File: src/rtl/adc_pkg.sv
`default_nettype none
// +------------------------------------------------------------------+
// | adc_pkg: shared types and constants for the ADC responder        |
// | Rev 1.0 - initial release                                        |
// +------------------------------------------------------------------+
package adc_pkg;

  localparam int DATA_W_DEF = 10;

  typedef enum logic [2:0] {
    ST_IDLE       = 3'd0,
    ST_WAIT_START = 3'd1,
    ST_CMD        = 3'd2,
    ST_NULL       = 3'd3,
    ST_MSB_DATA   = 3'd4,
    ST_LSB_DATA   = 3'd5,
    ST_DONE       = 3'd6
  } state_t;

  // Positions of the command bits inside the captured command word
  localparam int CMD_SGL  = 0;
  localparam int CMD_ODD  = 1;
  localparam int CMD_MSBF = 2;

  // {SGL, ODD} channel encodings
  localparam logic [1:0] CH_DIFF_01 = 2'b00;
  localparam logic [1:0] CH_DIFF_10 = 2'b01;
  localparam logic [1:0] CH_SGL_CH0 = 2'b10;
  localparam logic [1:0] CH_SGL_CH1 = 2'b11;

endpackage
`default_nettype wire

File: src/rtl/spi_edge_sync.sv
`default_nettype none
// +------------------------------------------------------------------+
// | spi_edge_sync: multi-stage synchroniser with registered          |
// | rise/fall event detection for one serial pin                     |
// | Rev 1.0 - initial release                                        |
// +------------------------------------------------------------------+
module spi_edge_sync #(
  parameter int   SYNC_STAGES = 2,
  parameter logic RESET_VAL   = 1'b0
) (
  input  logic clk_i,
  input  logic rst_n_i,
  input  logic d_i,
  output logic q_o,
  output logic rise_o,
  output logic fall_o
);

  logic [SYNC_STAGES-1:0] r_sync;
  logic                   r_prev;
  logic                   r_rise;
  logic                   r_fall;
  logic                   w_q;

  generate
    if (SYNC_STAGES == 1) begin : g_single
      always_ff @(posedge clk_i or negedge rst_n_i) begin
        if (!rst_n_i) r_sync <= RESET_VAL;
        else          r_sync <= d_i;
      end
    end else begin : g_chain
      always_ff @(posedge clk_i or negedge rst_n_i) begin
        if (!rst_n_i) r_sync <= {SYNC_STAGES{RESET_VAL}};
        else          r_sync <= {r_sync[SYNC_STAGES-2:0], d_i};
      end
    end
  endgenerate

  assign w_q = r_sync[SYNC_STAGES-1];

  // Events are registered so pin-to-event latency is SYNC_STAGES+1 cycles
  always_ff @(posedge clk_i or negedge rst_n_i) begin
    if (!rst_n_i) begin
      r_prev <= RESET_VAL;
      r_rise <= 1'b0;
      r_fall <= 1'b0;
    end else begin
      r_prev <= w_q;
      r_rise <= w_q & ~r_prev;
      r_fall <= ~w_q & r_prev;
    end
  end

  assign q_o    = w_q;
  assign rise_o = r_rise;
  assign fall_o = r_fall;

endmodule
`default_nettype wire

File: src/rtl/adc_responder.sv
`default_nettype none
// +------------------------------------------------------------------+
// | adc_responder: SPI responder emulating a 2-channel serial ADC.   |
// | Optional macro ADC_RESP_LSBF_EN enables the LSB-first tail.      |
// | Rev 1.0 - initial release                                        |
// +------------------------------------------------------------------+
module adc_responder
  import adc_pkg::*;
#(
  parameter int DATA_W      = DATA_W_DEF,
  parameter int SYNC_STAGES = 2
) (
  input  logic              clk_i,
  input  logic              rst_n_i,
  input  logic              sclk_i,
  input  logic              cs_i,
  input  logic              din_i,
  output logic              dout_o,
  input  logic [DATA_W-1:0] ch0_data_i,
  input  logic [DATA_W-1:0] ch1_data_i,
  output logic              sample_o,
  output logic [1:0]        chan_o,
  output logic              frame_done_o,
  output logic              frame_abort_o
);

  localparam int IDX_W = (DATA_W > 1) ? $clog2(DATA_W) : 1;
`ifdef ADC_RESP_LSBF_EN
  localparam logic c_lsbf_en = 1'b1;
`else
  localparam logic c_lsbf_en = 1'b0;
`endif

  logic w_sclk_q, w_sclk_rise, w_sclk_fall;
  logic w_cs_q, w_cs_rise, w_cs_fall;
  logic w_din, w_din_rise, w_din_fall;
  logic w_unused;

  spi_edge_sync #(.SYNC_STAGES(SYNC_STAGES), .RESET_VAL(1'b0)) u_sync_sclk (
    .clk_i(clk_i), .rst_n_i(rst_n_i), .d_i(sclk_i),
    .q_o(w_sclk_q), .rise_o(w_sclk_rise), .fall_o(w_sclk_fall)
  );

  spi_edge_sync #(.SYNC_STAGES(SYNC_STAGES), .RESET_VAL(1'b1)) u_sync_cs (
    .clk_i(clk_i), .rst_n_i(rst_n_i), .d_i(cs_i),
    .q_o(w_cs_q), .rise_o(w_cs_rise), .fall_o(w_cs_fall)
  );

  spi_edge_sync #(.SYNC_STAGES(SYNC_STAGES), .RESET_VAL(1'b0)) u_sync_din (
    .clk_i(clk_i), .rst_n_i(rst_n_i), .d_i(din_i),
    .q_o(w_din), .rise_o(w_din_rise), .fall_o(w_din_fall)
  );

  assign w_unused = ^{w_sclk_q, w_cs_q, w_din_rise, w_din_fall};

  state_t            r_state;
  logic [1:0]        r_bit_cnt;
  logic [2:0]        r_cmd;
  logic [IDX_W-1:0]  r_idx;
  logic [DATA_W-1:0] r_value;
  logic              r_dout;
  logic              r_sample;
  logic [1:0]        r_chan;
  logic              r_done;
  logic              r_abort;

  logic [DATA_W:0]   w_diff01;
  logic [DATA_W:0]   w_diff10;
  logic [DATA_W-1:0] w_conv;

  // Differences carry one extra bit; its sign selects the clamp to zero
  assign w_diff01 = {1'b0, ch0_data_i} - {1'b0, ch1_data_i};
  assign w_diff10 = {1'b0, ch1_data_i} - {1'b0, ch0_data_i};

  always_comb begin
    w_conv = '0;
    case ({r_cmd[CMD_SGL], r_cmd[CMD_ODD]})
      CH_SGL_CH0: w_conv = ch0_data_i;
      CH_SGL_CH1: w_conv = ch1_data_i;
      CH_DIFF_01: w_conv = w_diff01[DATA_W] ? '0 : w_diff01[DATA_W-1:0];
      CH_DIFF_10: w_conv = w_diff10[DATA_W] ? '0 : w_diff10[DATA_W-1:0];
      default:    w_conv = '0;
    endcase
  end

  always_ff @(posedge clk_i or negedge rst_n_i) begin
    if (!rst_n_i) begin
      r_state   <= ST_IDLE;
      r_bit_cnt <= 2'd0;
      r_cmd     <= 3'd0;
      r_idx     <= '0;
      r_value   <= '0;
      r_dout    <= 1'b0;
      r_sample  <= 1'b0;
      r_chan    <= 2'b00;
      r_done    <= 1'b0;
      r_abort   <= 1'b0;
    end else begin
      r_sample <= 1'b0;
      r_done   <= 1'b0;
      r_abort  <= 1'b0;
      if (w_cs_rise) begin
        r_state   <= ST_IDLE;
        r_dout    <= 1'b0;
        r_bit_cnt <= 2'd0;
        r_idx     <= '0;
        r_value   <= '0;
        if (r_state == ST_DONE)      r_done  <= 1'b1;
        else if (r_state != ST_IDLE) r_abort <= 1'b1;
      end else begin
        case (r_state)
          ST_IDLE: begin
            r_dout <= 1'b0;
            if (w_cs_fall) r_state <= ST_WAIT_START;
          end
          ST_WAIT_START: begin
            if (w_sclk_rise && w_din) begin
              r_state   <= ST_CMD;
              r_bit_cnt <= 2'd0;
            end
          end
          ST_CMD: begin
            if (w_sclk_rise) begin
              case (r_bit_cnt)
                2'd0:    r_cmd[CMD_SGL]  <= w_din;
                2'd1:    r_cmd[CMD_ODD]  <= w_din;
                default: r_cmd[CMD_MSBF] <= w_din;
              endcase
              if (r_bit_cnt == 2'd2) begin
                r_value   <= w_conv;
                r_chan    <= {r_cmd[CMD_SGL], r_cmd[CMD_ODD]};
                r_sample  <= 1'b1;
                r_bit_cnt <= 2'd0;
                r_state   <= ST_NULL;
              end else begin
                r_bit_cnt <= r_bit_cnt + 2'd1;
              end
            end
          end
          ST_NULL: begin
            if (w_sclk_fall) begin
              r_dout  <= 1'b0;
              r_idx   <= IDX_W'(DATA_W - 1);
              r_state <= ST_MSB_DATA;
            end
          end
          ST_MSB_DATA: begin
            if (w_sclk_fall) begin
              r_dout <= r_value[r_idx];
              if (r_idx == '0) begin
                if (!r_cmd[CMD_MSBF] && c_lsbf_en) begin
                  r_idx   <= IDX_W'(1);
                  r_state <= ST_LSB_DATA;
                end else begin
                  r_state <= ST_DONE;
                end
              end else begin
                r_idx <= r_idx - IDX_W'(1);
              end
            end
          end
          ST_LSB_DATA: begin
            if (w_sclk_fall) begin
              r_dout <= r_value[r_idx];
              if (r_idx == IDX_W'(DATA_W - 1)) r_state <= ST_DONE;
              else                             r_idx   <= r_idx + IDX_W'(1);
            end
          end
          ST_DONE: begin
            // The last data bit stays on the pin until the following fall
            if (w_sclk_fall) r_dout <= 1'b0;
          end
          default: r_state <= ST_IDLE;
        endcase
      end
    end
  end

  assign dout_o        = r_dout;
  assign sample_o      = r_sample;
  assign chan_o        = r_chan;
  assign frame_done_o  = r_done;
  assign frame_abort_o = r_abort;

endmodule
`default_nettype wire

File: config.mk
export PLATFORM = asap7
export DESIGN_NAME = adc_responder
export DESIGN_NICKNAME = d
export VERILOG_FILES = /design/src/rtl/adc_pkg.sv /design/src/rtl/spi_edge_sync.sv /design/src/rtl/adc_responder.sv
export SDC_FILE = /design/constraint.sdc
export NUM_CORES = 1
export LEC_CHECK = 0
export ABC_CLOCK_PERIOD_IN_PS = 1250
export BUFFER_PORTS_ARGS = -buffer_cell BUFx2_ASAP7_75t_R
export CAP_MARGIN = 10
export CORE_ASPECT_RATIO = 1.75
export CORE_MARGIN = 0.75
export CORE_UTILIZATION = 25
export CORNER = WC
export CTS_BUF_LIST = BUFx2_ASAP7_75t_R
export CTS_CLUSTER_DIAMETER = 10
export DETAILED_ROUTE_END_ITERATION = 7
export GPL_ROUTABILITY_DRIVEN = 0
export SYNTH_ARGS = -nofsm -noshare
export SYNTH_HDL_FRONTEND = slang
export SYNTH_SLANG_ARGS = --single-unit
File: constraint.sdc
# times in ps, capacitances in fF
create_clock -name clk_i -period 1250 [get_ports clk_i]
set_clock_uncertainty 5 [all_clocks]
set_input_delay 0 -clock clk_i [delete_from_list [all_inputs] [get_ports clk_i]]
set_output_delay 0 -clock clk_i [all_outputs]
set_load 1 [all_outputs]
# Word level (Yosys, flattened, before mapping)
# Index checks and enable logic that the tools add are counted.
[word_totals]
regBits = 39
out_inout_bits = 6
elab_cells = 128
[op_classes]
addsub = 5
n_lt_le_gt_ge = 1
eq_ne = 26
mux = 45
n_bitwise = 9
n_reduce_logical = 22
[op_table]
columns = ["cell", "count"]
rows = [
  ["$mux 10", 6],
  ["$pmux 10 s4", 1],
  ["$mux 3", 10],
  ["$mux 4", 6],
  ["$sub 10x10->11", 2],
  ["$ne 3x1->1 const B", 7],
  ["$pmux 3 s7", 1],
  ["$ne 3x2->1 const B", 6],
  ["$mux 1", 13],
  ["$pmux 4 s3", 1],
  ["$reduce_and 4->1", 3],
  ["$reduce_and 10->1", 1],
  ["$eq 3x3->1 const B", 3],
  ["$reduce_and 3->1", 3],
  ["$mux 2", 4],
  ["$reduce_bool 4->1", 2],
  ["$eq 2x2->1 const B", 3],
  ["$eq 3x2->1 const B", 2],
  ["$reduce_and 6->1", 1],
  ["$reduce_bool 2->1", 3],
  ["$reduce_bool 3->1", 2],
  ["$lt 4x5->1 const B", 1],
  ["$not 1->1", 5],
  ["$add 4x1->4 const B", 1],
  ["15 further kinds", 21],
]

# Depth between registers and ports, before layout
# Gate-level depths: netlist of run 1.
[depth]
word_depth = 7
ltp_mapped = 11
ltp_nobuf = 10

# Hierarchy
# From an unflattened synthesis of run 1, not the netlist that was laid out.
[unflattened]
hier_cells = 366
area_unflattened_um2 = 48.799
[modules_own_cells]
columns = ["module", "n_inst", "cells_each", "area_each_um2", "seq_area_each_um2"]
rows = [
  ["adc_responder", 1, 330, 41.451, 10.235],
  ["spi_edge_sync", 3, 12, 2.449, 1.895],
]

# Worst setup path after synthesis of run 1
# No wires, ideal clock.
[synth_path]
kind = "flip-flop to flip-flop"
startpoint = "reg r_state[0]"
endpoint = "reg r_idx[3]"
t_arrival_ps = 463.8
required_ps = 1209.5
setup_slack_ps = 745.6
path_stages_with_launch = 10
cell_sequence = "DFFASRHQNx1 -> BUFx2 -> OR3x1 -> INVx1 -> FAx1 -> FAx1 -> XOR2x2 -> AO21x1 -> NAND2x1 -> AND3x1"
[synth_between]
elab_chain_cells = 3
elab_cells_between_ends = 12
[synth_rtl]
columns = ["item", "line", "rtl"]
rows = [
  ["from (decl)", "adc_responder.sv:56", "state_t r_state;"],
  ["from (signal assigned)", "adc_responder.sv:88", "r_state <= ST_IDLE;"],
  ["from (signal assigned)", "adc_responder.sv:103", "r_state <= ST_IDLE;"],
  ["from (signal assigned)", "adc_responder.sv:114", "if (w_cs_fall) r_state <= ST_WAIT_START;"],
  ["$eq 3x3->1 / $eq 3x2->1 (equally long branches)", "adc_responder.sv:111", "case (r_state)"],
  ["$ne 3x2->1 (no source line) (tied with other cells)", "--", ""],
  ["$reduce_and 6->1 (no source line) / $mux 4 (equally long branches)", "--", ""],
  ["to (signal assigned)", "adc_responder.sv:143", "r_idx <= IDX_W'(DATA_W - 1);"],
  ["to (signal assigned)", "adc_responder.sv:158", "r_idx <= r_idx - IDX_W'(1);"],
  ["to (signal assigned)", "adc_responder.sv:166", "else r_idx <= r_idx + IDX_W'(1);"],
  ["to (decl)", "adc_responder.sv:59", "logic [IDX_W-1:0] r_idx;"],
]
# Parallel ways exist; a longest one is shown, timed or not.
# A chain may end at the register's enable or synchronous reset.

# Worst setup path in the final report of run 1
[layout_path]
startpoint = "reg r_state[1]"
endpoint = "reg r_idx[3]"
# Same word-level chain as after synthesis.

==> results of run 1 <==
[worst paths after layout]
| check | start | to | cells past startpoint | slack (ps) |
|---|---|---|---|---|
| worst max-delay path | r_state[1]$_DFFE_PN0P_ | r_idx[3]$_DFFE_PN0P_ | 9 | 666 |
| worst min-delay path | rst_n_i | u_sync_cs.fall_o$_DFF_PN0_ | 5 | 3 |
| worst max register to register | r_state[1]$_DFFE_PN0P_ | r_idx[3]$_DFFE_PN0P_ | 9 | 666 |
| worst min register to register | u_sync_cs.r_sync[0]$_DFF_PN1_ | u_sync_cs.r_sync[1]$_DFF_PN1_ | 1 | 51 |
| max in group asynchronous | rst_n_i | r_value[7]$_DFFE_PN0P_ | 5 | 1151 |
| min in group clk_i | ch1_data_i[6] | r_value[6]$_DFFE_PN0P_ | 4 | 9 |
[what timing repair did]
action                    CTS  global route
hold buffers               16             0
hold endpoints to repair   15             0
setup buffers               0             0
[power by group]
| group | leakage [nW] | internal, mW | switching, mW |
|---|---|---|---|
| sequential | 79.4 | 0.0236 | 0.00649 |
| combinational | 429 | 0.0294 | 0.0248 |
| clock | 6.72 | 0.00408 | 0.00890 |
[cells by family (layout without fill, tap and decap cells)]
family | count (synthesis) | after routing | synth area share
and+or+nand+nor | 107 | 107 | 0.2030
adders and majority gates | 13 | 13 | 0.04177
xor gates and xnor gates | 24 | 24 | 0.08079
other | 1 | 39 | 0.0009146
AOI/OAI and AO/OA | 110 | 110 | 0.2771
DFF | 39 | 39 | 0.3091
buffers and inverters | 75 | 110 | 0.08720
[cell usage after synthesis (5+ instances only)]
master	instances
AO32x1	7
OA211x2	6
AND2x2	29
AND4x1	5
AOI21x1	6
AO222x2	7
BUFx2	14
AND3x1	11
NOR2x1	10
XOR2x2	12
OA21x2	14
AO22x1	6
INVx1	54
MAJx2	9
DFFASRHQNx1	39
AO221x1	10
NAND2x1	28
XNOR2x2	11
OR3x1	14
AO21x1	36
[routing by layer]
metal | up-vias | routed length (µm) | global-route usage
M1 | 1372 | - | -
M2 | 1908 | 299 | 0.09104
M3 | 123 | 568 | 0.1227
M4 | 26 | 34 | 0.006089
M5 | 0 | 24 | 0.01478
M6 | 0 | 0 | 0
M7 | - | 0 | 0
[worst min-delay path, delay by kind of cell]
kind	cells	cell delay [ps]
buffers and inverters	5	143
[metrics by stage]
stage          worst slack [ps]  hold WS [ps]  utilization  instance area, µm²  cells
6_report                  666.2         2.853       0.2952               55.65    576
5_1_grt                   650.6       0.08178       0.2952               55.65    576
4_1_cts                   668.0        0.5265       0.2952               55.65    576
3_5_place_dp              679.1         1.884       0.2863               53.98    553
3_3_place_gp              689.3         1.801       0.2863               53.98    553
2_1_floorplan             745.6        -47.84            -               49.48    407
[flip-flops by register name (all words and copies together) (netlist names)]
| signal | cells |
|---|---|
| r_value | 10 |
| r_idx | 4 |
| r_state | 3 |
| chan_o | 2 |
| r_bit_cnt | 2 |
| r_cmd | 2 |
| u_sync_cs.r_sync | 2 |
| u_sync_din.r_sync | 2 |
| u_sync_sclk.r_sync | 2 |
| dout_o | 1 |
| frame_abort_o | 1 |
| frame_done_o | 1 |
| sample_o | 1 |
| u_sync_cs.fall_o | 1 |
| u_sync_cs.r_prev | 1 |
| u_sync_cs.rise_o | 1 |
| u_sync_sclk.fall_o | 1 |
| u_sync_sclk.r_prev | 1 |
| u_sync_sclk.rise_o | 1 |
[layout make-up]
| type | count | area (µm²) |
|---|---|---|
| Tap cell | 134 | 3.907 |
| Tie cell | 39 | 1.706 |
| Clock inverter | 1 | 0.07290 |
| Timing Repair Buffer | 48 | 3.499 |
| Sequential cell | 39 | 14.78 |
| Clock buffer | 6 | 0.4374 |
| Inverter | 55 | 2.420 |
| Fill cell | 891 | 132.9 |
| Multi-Input combinational cell | 254 | 28.82 |
==> impl_metrics.env, run 1 <==
export IMPL_status="completed"
export IMPL_power_density_nw_per_um2=1757
export IMPL_dieArea_um2=236.7
export IMPL_drc=0
export IMPL_clockBufferDepth=2
export IMPL_yosysWarnings=1
export IMPL_yosys_area_top_type="DFFASRHQNx1"
export IMPL_grt_max_degree=28
export IMPL_cts_num_sinks=39
export IMPL_p_leak_nw=514.7
export IMPL_core_um2=188.5
export IMPL_cp_arrival_ps=632
export IMPL_clk_latency_ps=80
export IMPL_final_cell_mix="INVx1, BUFx2, DFFASRHQNx1, TIEHIx1, AO21x1"
export IMPL_avgViaCountPerCell=5.953
export IMPL_syn_cell_area_um2=47.82
export IMPL_ys_seq_area_frac=0.3091
export IMPL_hold_path_class="input port to asynchronous set/reset pin"
export IMPL_die_w_um=11.96
export IMPL_critPathBufInv=2
export IMPL_final_setup_viol_count=0
export IMPL_num_io_pins=31
export IMPL_grt_use_total=0.04954
export IMPL_grt_remaining_overflow=0
export IMPL_cpMaxStageDelayCell="DFFASRHQNx1"
export IMPL_port_buffers=30
export IMPL_synth_area_top_cells="DFFASRHQNx1, AO21x1, AND2x2"
export IMPL_end_kind="flop"
export IMPL_path_clk_slew_ps=56
export IMPL_syn_inst=369
export IMPL_dp_hpwl_um=745.7
export IMPL_worst_ep_required_time_ps=1299
export IMPL_ant_nets=0
export IMPL_crit_type="flop to flop"
export IMPL_crit_chain="INVx1, OR3x1, INVx1, FAx1, FAx1, XOR2x2, AO21x1, NAND2x1, AND3x1"
export IMPL_ir_drop_v=0.0004858
export IMPL_first_iter_violations=79
export IMPL_layout_drive_gt1_share=0.3643
export IMPL_post_route_min_period_ps=583.8
export IMPL_start_util=0.2537
export IMPL_max_freq_mhz=1713
export IMPL_fin_nets=471
export IMPL_synth_main_ff_cell="DFFASRHQNx1"
export IMPL_htree_num_levels=2
export IMPL_synth_async_sr_flop_share=1.000
export IMPL_finalMaxSlewViolations=0
export IMPL_route_vias_total=3429
export IMPL_diodes=0
export IMPL_critical_path_top_delay_family="flip-flops"
export IMPL_cts_inserted_buffers=5
export IMPL_slew_headroom=0.3212
export IMPL_synth_distinct_cells=42
export IMPL_fin_setup_tns_ps=0
export IMPL_clockRootBuffer="BUFx2"
export IMPL_die_h_um=19.80
export IMPL_grt_pass1_vias=3315
export IMPL_routed_wl_um=927
export IMPL_row_count=67
export IMPL_cts_resized=0
export IMPL_hold_viol=0
export IMPL_drv_cap=0
export IMPL_cts_tree="done"
export IMPL_ys_ff_latch=39
export IMPL_power_mw=0.09781
export IMPL_syn_area_per_cell_um2=0.1296
export IMPL_area_growth_syn_to_layout_pct=16.37
export IMPL_finalCritPeriodShare=0.4670
export IMPL_crit_path_max_fanout=11
export IMPL_wire_per_inst_um=1.609
export IMPL_worst_pin_slew_ps=217.2
export IMPL_critPathMaxStageDelay_ps=153
export IMPL_netlist_area_leader_share=0.3091
export IMPL_grt_pass1_wl_mm=1.536
export IMPL_rsz0062_at_grt="no"
export IMPL_startpoint_type="flop"
export IMPL_firstDrtPassIters=6
Power figures use the tool's default switching activity.
==> run 2: changes to the inputs <==
- ABC_CLOCK_PERIOD_IN_PS: 1250 -> 552
- clock period: 1250 -> 552 ps (I/O delays scaled with it)
==> impl_metrics.env, run 2 (synthesis gave the netlist of run 1 again) <==
export IMPL_status="completed"
export IMPL_grt_use_total=0.04949
export IMPL_wire_per_inst_um=1.585
export IMPL_cp_arrival_ps=561
export IMPL_worst_ep_required_time_ps=603
export IMPL_cts_resized=0
export IMPL_ant_nets=0
export IMPL_drv_cap=0
export IMPL_port_buffers=30
export IMPL_grt_max_degree=22
export IMPL_row_count=67
export IMPL_crit_chain="OR3x1, INVx1, FAx1, FAx1, XOR2x2, AO21x1, NAND2x1, AND3x1"
export IMPL_fin_setup_tns_ps=0
export IMPL_crit_path_max_fanout=10
export IMPL_end_kind="flop"
export IMPL_largest_reg_flops=10
export IMPL_worst_pin_slew_ps=158.7
export IMPL_crit_top_cell="FAx1"
export IMPL_post_route_min_period_ps=510.4
export IMPL_post_place_ws_ps=31.62
export IMPL_final_setup_viol_count=0
export IMPL_finalCritPeriodShare=0.9246
export IMPL_max_freq_mhz=1959
export IMPL_drc=0
export IMPL_clockRootBuffer="BUFx2"
export IMPL_layout_drive_gt1_share=0.3851
export IMPL_reg_top3="r_value (10), r_idx (4), r_state (3)"
export IMPL_grt_pass1_vias=3392
export IMPL_ir_drop_v=0.001430
export IMPL_die_h_um=19.80
export IMPL_core_um2=188.5
export IMPL_clk_latency_ps=83
export IMPL_die_w_um=11.96
export IMPL_grt_pass1_wl_mm=1.529
export IMPL_num_fill_cells=890
export IMPL_path_clk_slew_ps=62
export IMPL_power_density_nw_per_um2=4005
export IMPL_clockBufferDepth=2
export IMPL_rsz0062_at_grt="no"
export IMPL_finalMaxSlewViolations=0
export IMPL_num_io_pins=31
export IMPL_dp_hpwl_um=771.5
export IMPL_hold_path_class="input port to flop"
export IMPL_cts_num_sinks=39
export IMPL_firstDrtPassIters=4
export IMPL_hold_viol=0
export IMPL_routed_wl_um=937
export IMPL_p_leak_nw=536.4
export IMPL_startpoint_type="flop"
export IMPL_start_util=0.2537
export IMPL_area_growth_syn_to_layout_pct=19.21
export IMPL_slew_headroom=0.5042
export IMPL_largest_register="r_value"
export IMPL_crit_type="flop to flop"
export IMPL_mostFrequentLayoutCell="BUFx2"
export IMPL_critPathMaxStageDelay_ps=149
export IMPL_final_cell_mix="BUFx2, INVx1, DFFASRHQNx1, TIEHIx1, AO21x1"
export IMPL_dieArea_um2=236.7
export IMPL_cpMaxStageDelayCell="DFFASRHQNx1"
export IMPL_grt_remaining_overflow=0
export IMPL_first_iter_violations=77
export IMPL_avgViaCountPerCell=5.868
export IMPL_cts_inserted_buffers=5
export IMPL_htree_num_levels=2
export IMPL_setup_slack_ps=41.61
export IMPL_cts_tree="done"
export IMPL_diodes=0
export IMPL_route_vias_total=3468
export IMPL_fin_nets=485
run 2: per-layer routing:
metal	global-route usage	wire length, µm	vias to the layer above
M3	0.1264	571	92
M5	0.01427	25	2
M1	-	-	1400
M7	0	0	-
M6	0	0	0
M2	0.08666	311	1954
M4	0.006089	28	20
run 2: power by group:
part	internal, mW	leakage, nW	switching (mW)
Sequential	0.0534	79.4	0.00977
Combinational	0.0691	448	0.0616
Clock	0.00993	9.08	0.0239
Total	0.132	536	0.0953
run 2: worst max-delay path, delay by kind of cell, from the launching register on:
kind                       cells  cell delay, ps
DFF                            1             149
buffers and inverters          1              28
xor gates and xnor gates       1              52
AOI/OAI and AO/OA              1              34
adders and majority gates      2              86
and+or+nand+nor                3             129
run 2: area by class of cell:
cell class              instances  area [µm²]  share of cell area
multi-input cells             254       28.82              0.5056
flip-flops and latches         39       14.78              0.2593
repair buffers                 62       4.520             0.07928
well taps                     134       3.907             0.06854
inverters                      55       2.420             0.04246
tie cells                      39       1.706             0.02992
clock inverters                 3      0.4811            0.008440
clock buffers                   5      0.3645            0.006394
run 2: path summary, 6_finish.rpt:
path,cells after the start,end,start,slack (ps)
setup / recovery,8,r_idx[3]$_DFFE_PN0P_,r_state[2]$_DFFE_PN0P_,42
hold reg to reg,1,u_sync_cs.r_sync[1]$_DFF_PN1_,u_sync_cs.r_sync[0]$_DFF_PN1_,61
max in group asynchronous,5,u_sync_cs.r_prev$_DFF_PN1_,rst_n_i,454
hold / removal,4,r_value[1]$_DFFE_PN0P_,ch1_data_i[1],5
setup reg to reg,8,r_idx[3]$_DFFE_PN0P_,r_state[2]$_DFFE_PN0P_,42
min in group asynchronous,5,u_sync_sclk.r_sync[0]$_DFF_PN0_,rst_n_i,10
run 2: what timing repair did:
item | in CTS | in global routing
setup buffers | 0 | 0
hold buffers | 20 | 1
endpoints found under the hold margin | 22 | 1
run 2: through the flow:
step	hold WS, ps	area, µm²	util	total power, mW	instances
global placement	1.846	54.63	0.2898	0.1934	562
detailed placement	1.893	54.63	0.2898	0.1944	562
CTS	0.2092	56.93	0.3020	0.2298	590
global route	1.033	57.01	0.3024	0.2386	591
floorplan	-47.84	49.48	-	0.1777	407
finish	4.889	57.01	0.3024	0.2283	591
